`src/rtl/multicycle_ctrl_pkg.sv`:
```
// Shared opcode, state and control-code definitions for the SCU multi-cycle controller.
// Optional macro ILLEGAL_TRAP_EN adds the HALT state used for unlisted opcodes.
package multicycle_ctrl_pkg;

  localparam logic [3:0] OP_NOP  = 4'b0000;
  localparam logic [3:0] OP_ST   = 4'b0011;
  localparam logic [3:0] OP_ADD  = 4'b0100;
  localparam logic [3:0] OP_INC  = 4'b0101;
  localparam logic [3:0] OP_NEG  = 4'b0110;
  localparam logic [3:0] OP_SUB  = 4'b0111;
  localparam logic [3:0] OP_J    = 4'b1000;
  localparam logic [3:0] OP_BRZ  = 4'b1001;
  localparam logic [3:0] OP_JM   = 4'b1010;
  localparam logic [3:0] OP_BRN  = 4'b1011;
  localparam logic [3:0] OP_LD   = 4'b1110;
  localparam logic [3:0] OP_SVPC = 4'b1111;

  localparam logic [1:0] PC_INC = 2'b00;
  localparam logic [1:0] PC_RS  = 2'b01;
  localparam logic [1:0] PC_MEM = 2'b10;

  localparam logic [1:0] WB_ALU  = 2'b00;
  localparam logic [1:0] WB_MEM  = 2'b01;
  localparam logic [1:0] WB_SVPC = 2'b10;

  localparam logic [1:0] ALU_ADD   = 2'b00;
  localparam logic [1:0] ALU_SUB   = 2'b01;
  localparam logic [1:0] ALU_NEG   = 2'b10;
  localparam logic [1:0] ALU_PASSB = 2'b11;

  typedef enum logic [2:0] {
    ST_FETCH  = 3'd0,
    ST_DECODE = 3'd1,
    ST_EXEC   = 3'd2,
    ST_MEM    = 3'd3,
    ST_WB     = 3'd4
`ifdef ILLEGAL_TRAP_EN
    , ST_HALT = 3'd5
`endif
  } state_t;

  typedef enum logic [3:0] {
    CL_NOP, CL_JMP, CL_BRZ, CL_BRN, CL_ALU, CL_SVPC, CL_ST, CL_LD, CL_JM, CL_ILL
  } op_class_t;

  typedef struct packed {
    op_class_t  cls;
    logic [1:0] alu_op;
    logic       alu_b_sel;
    logic [1:0] wb_sel;
    logic       sets_flags;
  } ctrl_word_t;

  // Classes that leave DECODE for a data-memory access instead of EXEC.
  function automatic logic is_mem_class(input op_class_t cls);
    return (cls == CL_ST) || (cls == CL_LD) || (cls == CL_JM);
  endfunction

endpackage

```
`src/rtl/multicycle_ctrl_decode.sv`:
```
// Combinational opcode -> control-word decode used by the multi-cycle controller.
// Under ILLEGAL_TRAP_EN unlisted opcodes decode to CL_ILL, otherwise to CL_NOP.
module multicycle_ctrl_decode
  import multicycle_ctrl_pkg::*;
#(
  parameter int OPW = 4
) (
  input  logic [OPW-1:0] opcode,
  output ctrl_word_t     cw
);

  always_comb begin
    cw.cls        = CL_NOP;
    cw.alu_op     = ALU_ADD;
    cw.alu_b_sel  = 1'b0;
    cw.wb_sel     = WB_ALU;
    cw.sets_flags = 1'b0;
    case (opcode)
      OP_NOP:  cw.cls = CL_NOP;
      OP_ST:   cw.cls = CL_ST;
      OP_ADD:  begin cw.cls = CL_ALU; cw.sets_flags = 1'b1; end
      OP_INC:  begin cw.cls = CL_ALU; cw.sets_flags = 1'b1; cw.alu_b_sel = 1'b1; end
      OP_NEG:  begin cw.cls = CL_ALU; cw.sets_flags = 1'b1; cw.alu_op = ALU_NEG; end
      OP_SUB:  begin cw.cls = CL_ALU; cw.sets_flags = 1'b1; cw.alu_op = ALU_SUB; end
      OP_J:    cw.cls = CL_JMP;
      OP_BRZ:  cw.cls = CL_BRZ;
      OP_JM:   cw.cls = CL_JM;
      OP_BRN:  cw.cls = CL_BRN;
      OP_LD:   begin cw.cls = CL_LD; cw.wb_sel = WB_MEM; end
      OP_SVPC: begin cw.cls = CL_SVPC; cw.wb_sel = WB_SVPC; end
`ifdef ILLEGAL_TRAP_EN
      default: cw.cls = CL_ILL;
`else
      default: cw.cls = CL_NOP;
`endif
    endcase
  end

endmodule

```
`src/rtl/multicycle_ctrl.sv`:
```
// Multi-cycle FETCH/DECODE/EXEC/MEM/WB control FSM for the SCU CPU datapath.
// Optional macro ILLEGAL_TRAP_EN: unlisted opcodes trap into a sticky HALT state.
module multicycle_ctrl
  import multicycle_ctrl_pkg::*;
#(
  parameter int         OPW      = 4,
  parameter logic [1:0] FLAG_RST = 2'b00
) (
  input  logic           clk,
  input  logic           rst_n,
  input  logic [OPW-1:0] opcode,
  input  logic           alu_z,
  input  logic           alu_n,
  input  logic           mem_rdy,
  output logic           mem_req,
  output logic           mem_we,
  output logic           ir_we,
  output logic           pc_we,
  output logic [1:0]     pc_sel,
  output logic           reg_we,
  output logic [1:0]     wb_sel,
  output logic [1:0]     alu_op,
  output logic           alu_b_sel,
  output logic [2:0]     state_o,
  output logic           illegal
);

  state_t     r_state, w_state_next;
  logic [1:0] r_flags, w_flags_next;   // {Z, N}
  ctrl_word_t w_cw;

  logic       w_mem_req, w_mem_we, w_ir_we, w_pc_we, w_reg_we, w_alu_b_sel;
  logic [1:0] w_pc_sel, w_wb_sel, w_alu_op;

  multicycle_ctrl_decode #(.OPW(OPW)) u_decode (
    .opcode (opcode),
    .cw     (w_cw)
  );

  always_ff @(posedge clk or negedge rst_n) begin
    if (!rst_n) begin
      r_state <= ST_FETCH;
      r_flags <= FLAG_RST;
    end else begin
      r_state <= w_state_next;
      r_flags <= w_flags_next;
    end
  end

  always_comb begin
    w_state_next = r_state;
    w_flags_next = r_flags;
    w_mem_req    = 1'b0;
    w_mem_we     = 1'b0;
    w_ir_we      = 1'b0;
    w_pc_we      = 1'b0;
    w_pc_sel     = PC_INC;
    w_reg_we     = 1'b0;
    w_wb_sel     = WB_ALU;
    w_alu_op     = ALU_ADD;
    w_alu_b_sel  = 1'b0;
    case (r_state)
      ST_FETCH: begin
        w_mem_req = 1'b1;
        if (mem_rdy) begin
          w_ir_we      = 1'b1;
          w_state_next = ST_DECODE;
        end
      end
      ST_DECODE: begin
        case (w_cw.cls)
          CL_JMP: begin
            w_pc_we = 1'b1; w_pc_sel = PC_RS; w_state_next = ST_FETCH;
          end
          CL_BRZ: begin
            w_pc_we = 1'b1; w_pc_sel = r_flags[1] ? PC_RS : PC_INC; w_state_next = ST_FETCH;
          end
          CL_BRN: begin
            w_pc_we = 1'b1; w_pc_sel = r_flags[0] ? PC_RS : PC_INC; w_state_next = ST_FETCH;
          end
          CL_ALU, CL_SVPC: w_state_next = ST_EXEC;
          CL_ST, CL_LD, CL_JM: w_state_next = ST_MEM;
`ifdef ILLEGAL_TRAP_EN
          CL_ILL: w_state_next = ST_HALT;
`endif
          default: begin
            w_pc_we = 1'b1; w_state_next = ST_FETCH;
          end
        endcase
      end
      ST_EXEC: begin
        w_alu_op    = w_cw.alu_op;
        w_alu_b_sel = w_cw.alu_b_sel;
        if (w_cw.sets_flags) w_flags_next = {alu_z, alu_n};
        w_state_next = ST_WB;
      end
      ST_MEM: begin
        w_mem_req = 1'b1;
        w_mem_we  = (w_cw.cls == CL_ST);
        if (mem_rdy) begin
          if (w_cw.cls == CL_LD) begin
            w_state_next = ST_WB;
          end else begin
            w_pc_we      = 1'b1;
            w_pc_sel     = (w_cw.cls == CL_JM) ? PC_MEM : PC_INC;
            w_state_next = ST_FETCH;
          end
        end
      end
      ST_WB: begin
        w_reg_we     = 1'b1;
        w_wb_sel     = w_cw.wb_sel;
        w_pc_we      = 1'b1;
        w_state_next = ST_FETCH;
      end
`ifdef ILLEGAL_TRAP_EN
      ST_HALT: w_state_next = ST_HALT;
`endif
      default: w_state_next = ST_FETCH;
    endcase
  end

  // Gate with rst_n so a reset landing mid-FETCH drops mem_req without waiting for a clock.
  assign mem_req   = rst_n & w_mem_req;
  assign mem_we    = rst_n & w_mem_we;
  assign ir_we     = rst_n & w_ir_we;
  assign pc_we     = rst_n & w_pc_we;
  assign reg_we    = rst_n & w_reg_we;
  assign alu_b_sel = rst_n & w_alu_b_sel;
  assign pc_sel    = {2{rst_n}} & w_pc_sel;
  assign wb_sel    = {2{rst_n}} & w_wb_sel;
  assign alu_op    = {2{rst_n}} & w_alu_op;
  assign state_o   = r_state;

`ifdef ILLEGAL_TRAP_EN
  assign illegal = rst_n & (r_state == ST_HALT);
`else
  assign illegal = 1'b0;
`endif

endmodule

```
`config.mk`:
```
export PLATFORM = ihp-sg13g2
export DESIGN_NAME = multicycle_ctrl
export DESIGN_NICKNAME = d
export VERILOG_FILES = /design/src/rtl/multicycle_ctrl_pkg.sv /design/src/rtl/multicycle_ctrl_decode.sv /design/src/rtl/multicycle_ctrl.sv
export SDC_FILE = /design/constraint.sdc
export NUM_CORES = 1
export LEC_CHECK = 0
export ABC_AREA = 1
export BUFFER_PORTS_ARGS = -buffer_cell sg13g2_buf_2
export CAP_MARGIN = 20
export CORE_AREA = 20 20 83 86
export CTS_CLUSTER_DIAMETER = 150
export DETAILED_ROUTE_END_ITERATION = 8
export DIE_AREA = 0 0 103 106
export PLACE_DENSITY = 0.42
export SLEW_MARGIN = 5
export SYNTH_ARGS = -nofsm -noshare
export SYNTH_HDL_FRONTEND = slang
export SYNTH_SLANG_ARGS = --single-unit
```
`constraint.sdc`:
```
create_clock -name clk -period 0.9 [get_ports clk]
set_input_delay 0.09 -clock clk [delete_from_list [all_inputs] [get_ports clk]]
set_output_delay 0.09 -clock clk [all_outputs]
set_load 0.03 [all_outputs]
```
==> results.toml, run 1 <==
[placed_design]
port_buffers = 23
post-dp-hpwl_um = 1820
placedCellCount = 98
gp_congestion = 0.5150

[drt]
routedWlPerCell_um = 20.24
drc = 0
drt_first_iter_violations = 16
first_pass_iters = 4
viasPerCell = 4.681
drt_wl_total_um = 2409
drtAntennaViolNets = 0
vias = 557

[worst_setup_path]
crit_type = "reg -> out"
crit_chain = "nand2_2 > nor2b_1 > nand3_1 > nand2_1 > nor2_1 > nor2b_2 > buf_4"
cp-end-kind = "output pin"
critical_path.max_stage_delay_ns = 0.23
cp_max_fo = 6
crit_arrival_ns = 0.88
r2r_start = "state_o[1]$_DFFE_PN0P_"
reg2reg_slack_ns = 0.05
path_delay_family = "simple AND/OR/NAND/NOR gates"
ff2ff_path_depth = 7
required_ns = 0.81
r2r-end = "state_o[0]$_DFFE_PN0P_"
crit_path_top_delay_cell = "dfrbpq_2"
worstSetupStartpointType = "flop"
critPathBufInv = 1

[synthesis]
post_synth_num_cell_types = 20
synthMuxAreaShare_pct = 4.474
synth_xor_area_share_pct = 0
synth_top_area_cell = "dfrbpq_1"
synth_compound_area_share_pct = 7.383
synth_top_area_share_pct = 30.20
syn_nets = 79
yosysWarnings = 1
synthCells = 70
netlist_area_um2 = 811.0
synth_area_leaders = "dfrbpq_1 (30%), nand2_1 (11%), nand3_1 (6.7%)"
yosys.area_share.simple_pct = 46.31
synth-seq-cells = 5
synth_comb_area_leader = "simple AND/OR/NAND/NOR gates"
yosysSeqAreaShare_pct = 30.20
avgSynthCellArea_um2 = 11.59

[sta]
drv_fanout = 0
timing.hold.ws_ns = 0.1369
setup_violations = 10
final_hold_viol_count = 0
final_max_slew_viol_count = 0
finClkSkew_ns = 0.002191
period_minus_slack_ns = 0.9732
setup_ws_ns = -0.07322
slew-limit-headroom_pct = 94.41
fin_crit_sh_pct = 108.1
worst-slew-pin-transition_ns = 0.1402
rsz0062_at_grt = "true"
timing.fmax_mhz = 1028

[clocking]
clkSinkCount = 5
hold_buffers = 0
cts-root-buf = "buf_2"
cts_buffers = 3
ctsHtreeMaxLevel = 1
cts_tree = "built"
cts_buffer_depth = 2
clk_latency_ns = 0.14
clk_pin_slew_ns = 0.04

[cells_and_area]
area_growth_pct = 72.71
fin_cells = 119
diodes = 0
layout-drive-gt1-share_pct = 49.58
final_nets = 129
fillers = 270

[worst_hold_path]
hold_path_class = "in -> reg"
hold_end = "r_flags[0]$_DFFE_PN0P_"
hold_depth = 2
min_from = "alu_n"

[floorplanning]
die_h_um = 106
fp-row-count = 16
die-area_um2 = 10920
core_um2 = 3774
n_tap_cell = 0
die_x_um = 103
initial_utilization_pct = 21.49
ioPinCount = 25

[pwr]
p_leak_uw = 0.1537
powerDensity_nw_per_um2 = 1014
finalPower_uw = 1420
ir_worst_vdd_v = 0.006771

[grt]
grt_use_metal3_pct = 5.332
metal4_usage_pct = 0
grt_usage_pct = 3.063
grt.busiest_layer = "Metal2"
use_metal2_pct = 7.172
antenna_found_initial = 0
grt_pass1_vias = 578
grt_max_degree = 8
grt_pass1_wl_um = 3535
overflow = 0

[outcome]
outcome = "finished with violations"
violations = "negative setup slack"

[flow_run]
maxCapViolations = 0
[metrics by stage]
| stage | util, % | worst slack, ns | instance area [um2] | setup TNS (ns) |
|---|---|---|---|---|
| floorplan | - | -0.05617 | 858.2 | -0.1433 |
| global placement | 29.23 | -0.01031 | 1103 | -0.01031 |
| detailed placement | 29.23 | -0.003781 | 1103 | -0.003781 |
| CTS | 32.64 | -0.08098 | 1232 | -0.4758 |
| global route | 37.12 | -0.1729 | 1401 | -1.382 |
| finish | 37.12 | -0.07322 | 1401 | -0.3807 |
[placed cells by master, fill, tap and decap left out, drive strengths merged]
master and count:
nor2b 3, nand2 15, o21ai 1, nand3 6, inv 13, dfrbpq 5
nor3 6, tielo 1, nor4 2, a21oi 5, buf 49, nand2b 2
mux2 2, nor2 9
[synth_stat cells, drive strengths merged]
cell type  number
dfrbpq          5
nor2b           3
nor2            9
nand2          15
tielo           1
nand2b          2
nor4            2
a21oi           5
buf             1
nand3           6
mux2            2
inv            12
nor3            6
o21ai           1
[registers in the layout, indices dropped and copies added (netlist names)]
| name | count |
|---|---|
| r_flags | 2 |
| state_o | 3 |
[power by group]
| part | switching, uW | total, uW | internal [uW] |
|---|---|---|---|
| Clock | 58.6 | 127 | 68.7 |
| Sequential | 67.5 | 514 | 447 |
| Combinational | 398 | 778 | 380 |
[cell families (layout without fill, tap and decap cells)]
family | count (synthesis) | after routing
AOI/OAI and AO/OA | 6 | 6
buffers and inverters | 13 | 62
DFF | 5 | 5
muxes | 2 | 2
other | 1 | 1
and+or+nand+nor | 43 | 43
[how the worst max path moves through the flow]
stage                                 startpoint         to  slack (ns)  cells past startpoint
after global placement    state_o[0]$_DFFE_PN0P_      pc_we       -0.01                      7
after detailed placement  state_o[0]$_DFFE_PN0P_      pc_we      -0.004                      7
final                     state_o[0]$_DFFE_PN0P_      pc_we       -0.07                      7
after floorplan           state_o[0]$_DFFE_PN0P_  pc_sel[1]       -0.06                      2
after CTS                 state_o[0]$_DFFE_PN0P_      pc_we       -0.08                      7
after global routing      state_o[1]$_DFFE_PN0P_  alu_b_sel       -0.17                      5
[cell type report]
cell class                 instances  area, um2  share of cell area, %
multi-input combinational         51      551.6                  39.38
sequential                         5      250.4                  17.88
clock buffer                       3      27.22                  1.943
inverter                          12      83.46                  5.959
clock inverter                     1      5.443                 0.3886
tie                                1      7.258                 0.5181
timing repair buffer              46      475.4                  33.94
[metal layers]
layer   vias up  routed length [um]
Metal3        0                1065
Metal5        -                   0
Metal2      235                1344
Metal4        0                   0
Metal1      322                   -
[repair_timing]
item / in CTS / in global routing
gates resized for setup: 12 / 16
hold endpoints to repair: 0 / 0
pin swaps: 3 / 4
endpoints found under the setup margin: 12 / 14
setup buffers: 6 / 11
Note: power is estimated with default switching activity, not from simulation.
==> run 2, diff against run 1 <==
Settings changed: ABC_AREA 1 to default.
==> run 2 against run 1 <==
- the flow still finishes with violations (negative setup slack)
- non-clock buffer count fell by 5
- combinational power rose by 5.4%
- final area fell by 4.9%
- register-to-register slack improved by 0.04 ns
- via count fell by 2.5%
- synthesized area rose by 1.1%
- die area did not move
- setup slack got worse by 0.020 ns
- first-iteration DRC count rose by 44%
- final cell count fell by 11%
- clock power rose by 3%
==> results.toml, run 2 <==
[worst_setup_path]
critical_path.max_stage_delay_ns = 0.19
cp.depth = 6
r2r_start = "state_o[2]$_DFFE_PN0P_"
reg2reg_slack_ns = 0.09
cp_max_fo = 4
crit_arrival_ns = 0.90
crit_type = "reg -> out"
cp-end-kind = "output pin"
critPathBufInv = 3
r2r-end = "r_flags[1]$_DFFE_PN0P_"
path_delay_family = "simple AND/OR/NAND/NOR gates"
required_ns = 0.81
crit_chain = "nand2b_1 > inv_1 > nand3_1 > buf_1 > nor4_2 > buf_2"
worstSetupStartpointType = "flop"
crit_path_top_delay_cell = "dfrbpq_2"
ff2ff_path_depth = 6

[floorplanning]
die_x_um = 103
initial_utilization_pct = 21.73
die_h_um = 106
ioPinCount = 25
die-area_um2 = 10920
core_um2 = 3774
fp-row-count = 16
n_tap_cell = 0

[drt]
drt_first_iter_violations = 23
first_pass_iters = 3
vias = 543
wl_metal4_um = 0
wl_metal3_um = 1191
viasPerCell = 5.123
routedLengthmetal2_um = 1176
routedWlPerCell_um = 22.33
drt_wl_total_um = 2367
drtAntennaViolNets = 0
drc = 0

[pwr]
p_leak_uw = 0.1568
p_comb_share_pct = 56.0
switching_share_pct = 35.16
p_switching_uw = 514.7
sequentialPowerShare_pct = 35.1
ir_worst_vdd_v = 0.004679
finalPower_uw = 1464
p_int_uw = 948.8
powerDensity_nw_per_um2 = 1099
power_frac_clock_pct = 8.9

[sta]
setup_violations = 12
setup_ws_ns = -0.09371
drv_fanout = 0
fin_tns_setup_ns = -0.6167
final_hold_viol_count = 0
worst-slew-pin-transition_ns = 0.1484
slew-limit-headroom_pct = 94.08
rsz0062_at_grt = "true"
period_minus_slack_ns = 0.9937
timing.fmax_mhz = 1006
fin_crit_sh_pct = 110.4
final_max_slew_viol_count = 0
finClkSkew_ns = 0.004977

[clocking]
cts_buffers = 3
cts-root-buf = "buf_2"
ctsHtreeMaxLevel = 1
cts_buffer_depth = 2
clk_pin_slew_ns = 0.04
hold_buffers = 0
clkSinkCount = 5
clk_latency_ns = 0.15
cts_tree = "built"

[grt]
antenna_found_initial = 0
grt_pass1_vias = 644
overflow = 0
grt_pass1_wl_um = 3758
grt.busiest_layer = "Metal2"
metal4_usage_pct = 0
grt_max_degree = 8
grt_usage_pct = 3.150
use_metal2_pct = 7.034
grt_use_metal3_pct = 5.727

[outcome]
violations = "negative setup slack"
outcome = "finished with violations"

[synthesis]
yosysWarnings = 1
synth_area_leaders = "dfrbpq_1 (30%), nor2_1 (8.0%), nor3_1 (6.6%)"
post-synth-top-count-cell = "nor2_1"
ys.flop_type = "dfrbpq_1"
avgSynthCellArea_um2 = 13.02
netlist_area_um2 = 820.1
synth_common_cells = "nor2_1 (9), nor3_1 (6), dfrbpq_1 (5), inv_1 (5), nor4_1 (4)"
post_synth_num_cell_types = 27
synth_top_area_share_pct = 29.87
synthCells = 63
synth-seq-cells = 5
synth_top_area_cell = "dfrbpq_1"
syn_nets = 72
yosysSeqAreaShare_pct = 29.87

[cells_and_area]
diodes = 0
final_nets = 116
final_common_cell = "buf_2"
layout-drive-gt1-share_pct = 50.00
largest_reg_flops = 3
area_growth_pct = 62.39
layout_common_cells = "buf_2 (27), buf_1 (11), nor2_1 (8)"

[worst_hold_path]
hold_depth = 2
hold_end = "r_flags[0]$_DFFE_PN0P_"
min_from = "alu_n"
hold_path_class = "in -> reg"

[flow_run]
maxCapViolations = 0

[placed_design]
port_buffers = 23
post-dp-hpwl_um = 1954
gp_congestion = 0.5204
-- run 2: changes by cell type in the layout (fill, tap and decap cells not counted), moves of 4 or more --
| cell | before | now |
|---|---|---|
| buf_1 | 19 | 11 |
| buf_2 | 23 | 27 |
| nand2_1 | 10 | 3 |
| nand2_2 | 5 | 1 |
-- run 2: power groups by stage --
stage / combinational, uW / sequential, uW / clock (uW)
after floorplan: 362 / 581 / 0
after global placement: 643 / 525 / 0
after detailed placement: 636 / 522 / 0
after CTS: 680 / 513 / 134
after global routing: 877 / 523 / 144
final: 820 / 513 / 131
-- run 2: layer usage --
metal | share of wire, % | vias up
Metal1 | - | 299
Metal4 | 0 | 0
Metal5 | 0 | -
Metal3 | 50 | 0
Metal2 | 50 | 244
-- run 2: layout make-up --
| cell class | instances | area [um2] |
|---|---|---|
| flip-flops and latches | 5 | 250.4 |
| repair buffers | 41 | 430.0 |
| multi-input cells | 49 | 577.0 |
| clock buffers | 3 | 27.22 |
| clock inverters | 1 | 5.443 |
| tie cells | 1 | 7.258 |
| inverters | 6 | 34.47 |
| fillers | 270 | 2442 |
-- run 2: worst max path at each step --
stage | start | end | slack (ns)
3_5_place_dp | opcode[3] | alu_b_sel | 0.01
4_1_cts | state_o[2]$_DFFE_PN0P_ | pc_sel[0] | -0.11
2_1_floorplan | state_o[0]$_DFFE_PN0P_ | pc_sel[0] | -0.04
3_3_place_gp | opcode[3] | alu_b_sel | 0.01
5_1_grt | state_o[2]$_DFFE_PN0P_ | alu_b_sel | -0.17
6_report | state_o[2]$_DFFE_PN0P_ | pc_sel[0] | -0.09
-- run 2: timing repair --
| item | CTS | global route |
|---|---|---|
| setup buffers | 5 | 4 |
| endpoints found under the setup margin | 11 | 12 |
| gates resized for setup | 3 | 15 |
| pin swaps | 8 | 6 |
-- run 2: cells by family (layout without fill, tap and decap cells) --
group	Yosys count	count (layout)	share of synthesized area, %
simple gates	40	40	46.24
compound gates	4	4	4.642
buf+inv	8	51	7.965
flops	5	5	29.87
mux	3	3	6.859
other cells	1	1	0.8850
xor+xnor	2	2	3.540
-- run 2: per-stage QoR --
stage | setup WS (ns) | cell area, um2 | hold slack [ns] | std cells | util (%)
after global placement | 0.01073 | 1136 | 0.2860 | 95 | 30.10
final | -0.09371 | 1332 | 0.1317 | 106 | 35.29
after CTS | -0.1060 | 1227 | 0.1271 | 104 | 32.50
after detailed placement | 0.01020 | 1136 | 0.2867 | 95 | 30.10
after floorplan | -0.04038 | 872.7 | 0.1870 | 63 | -
after global routing | -0.1730 | 1332 | 0.1347 | 106 | 35.29
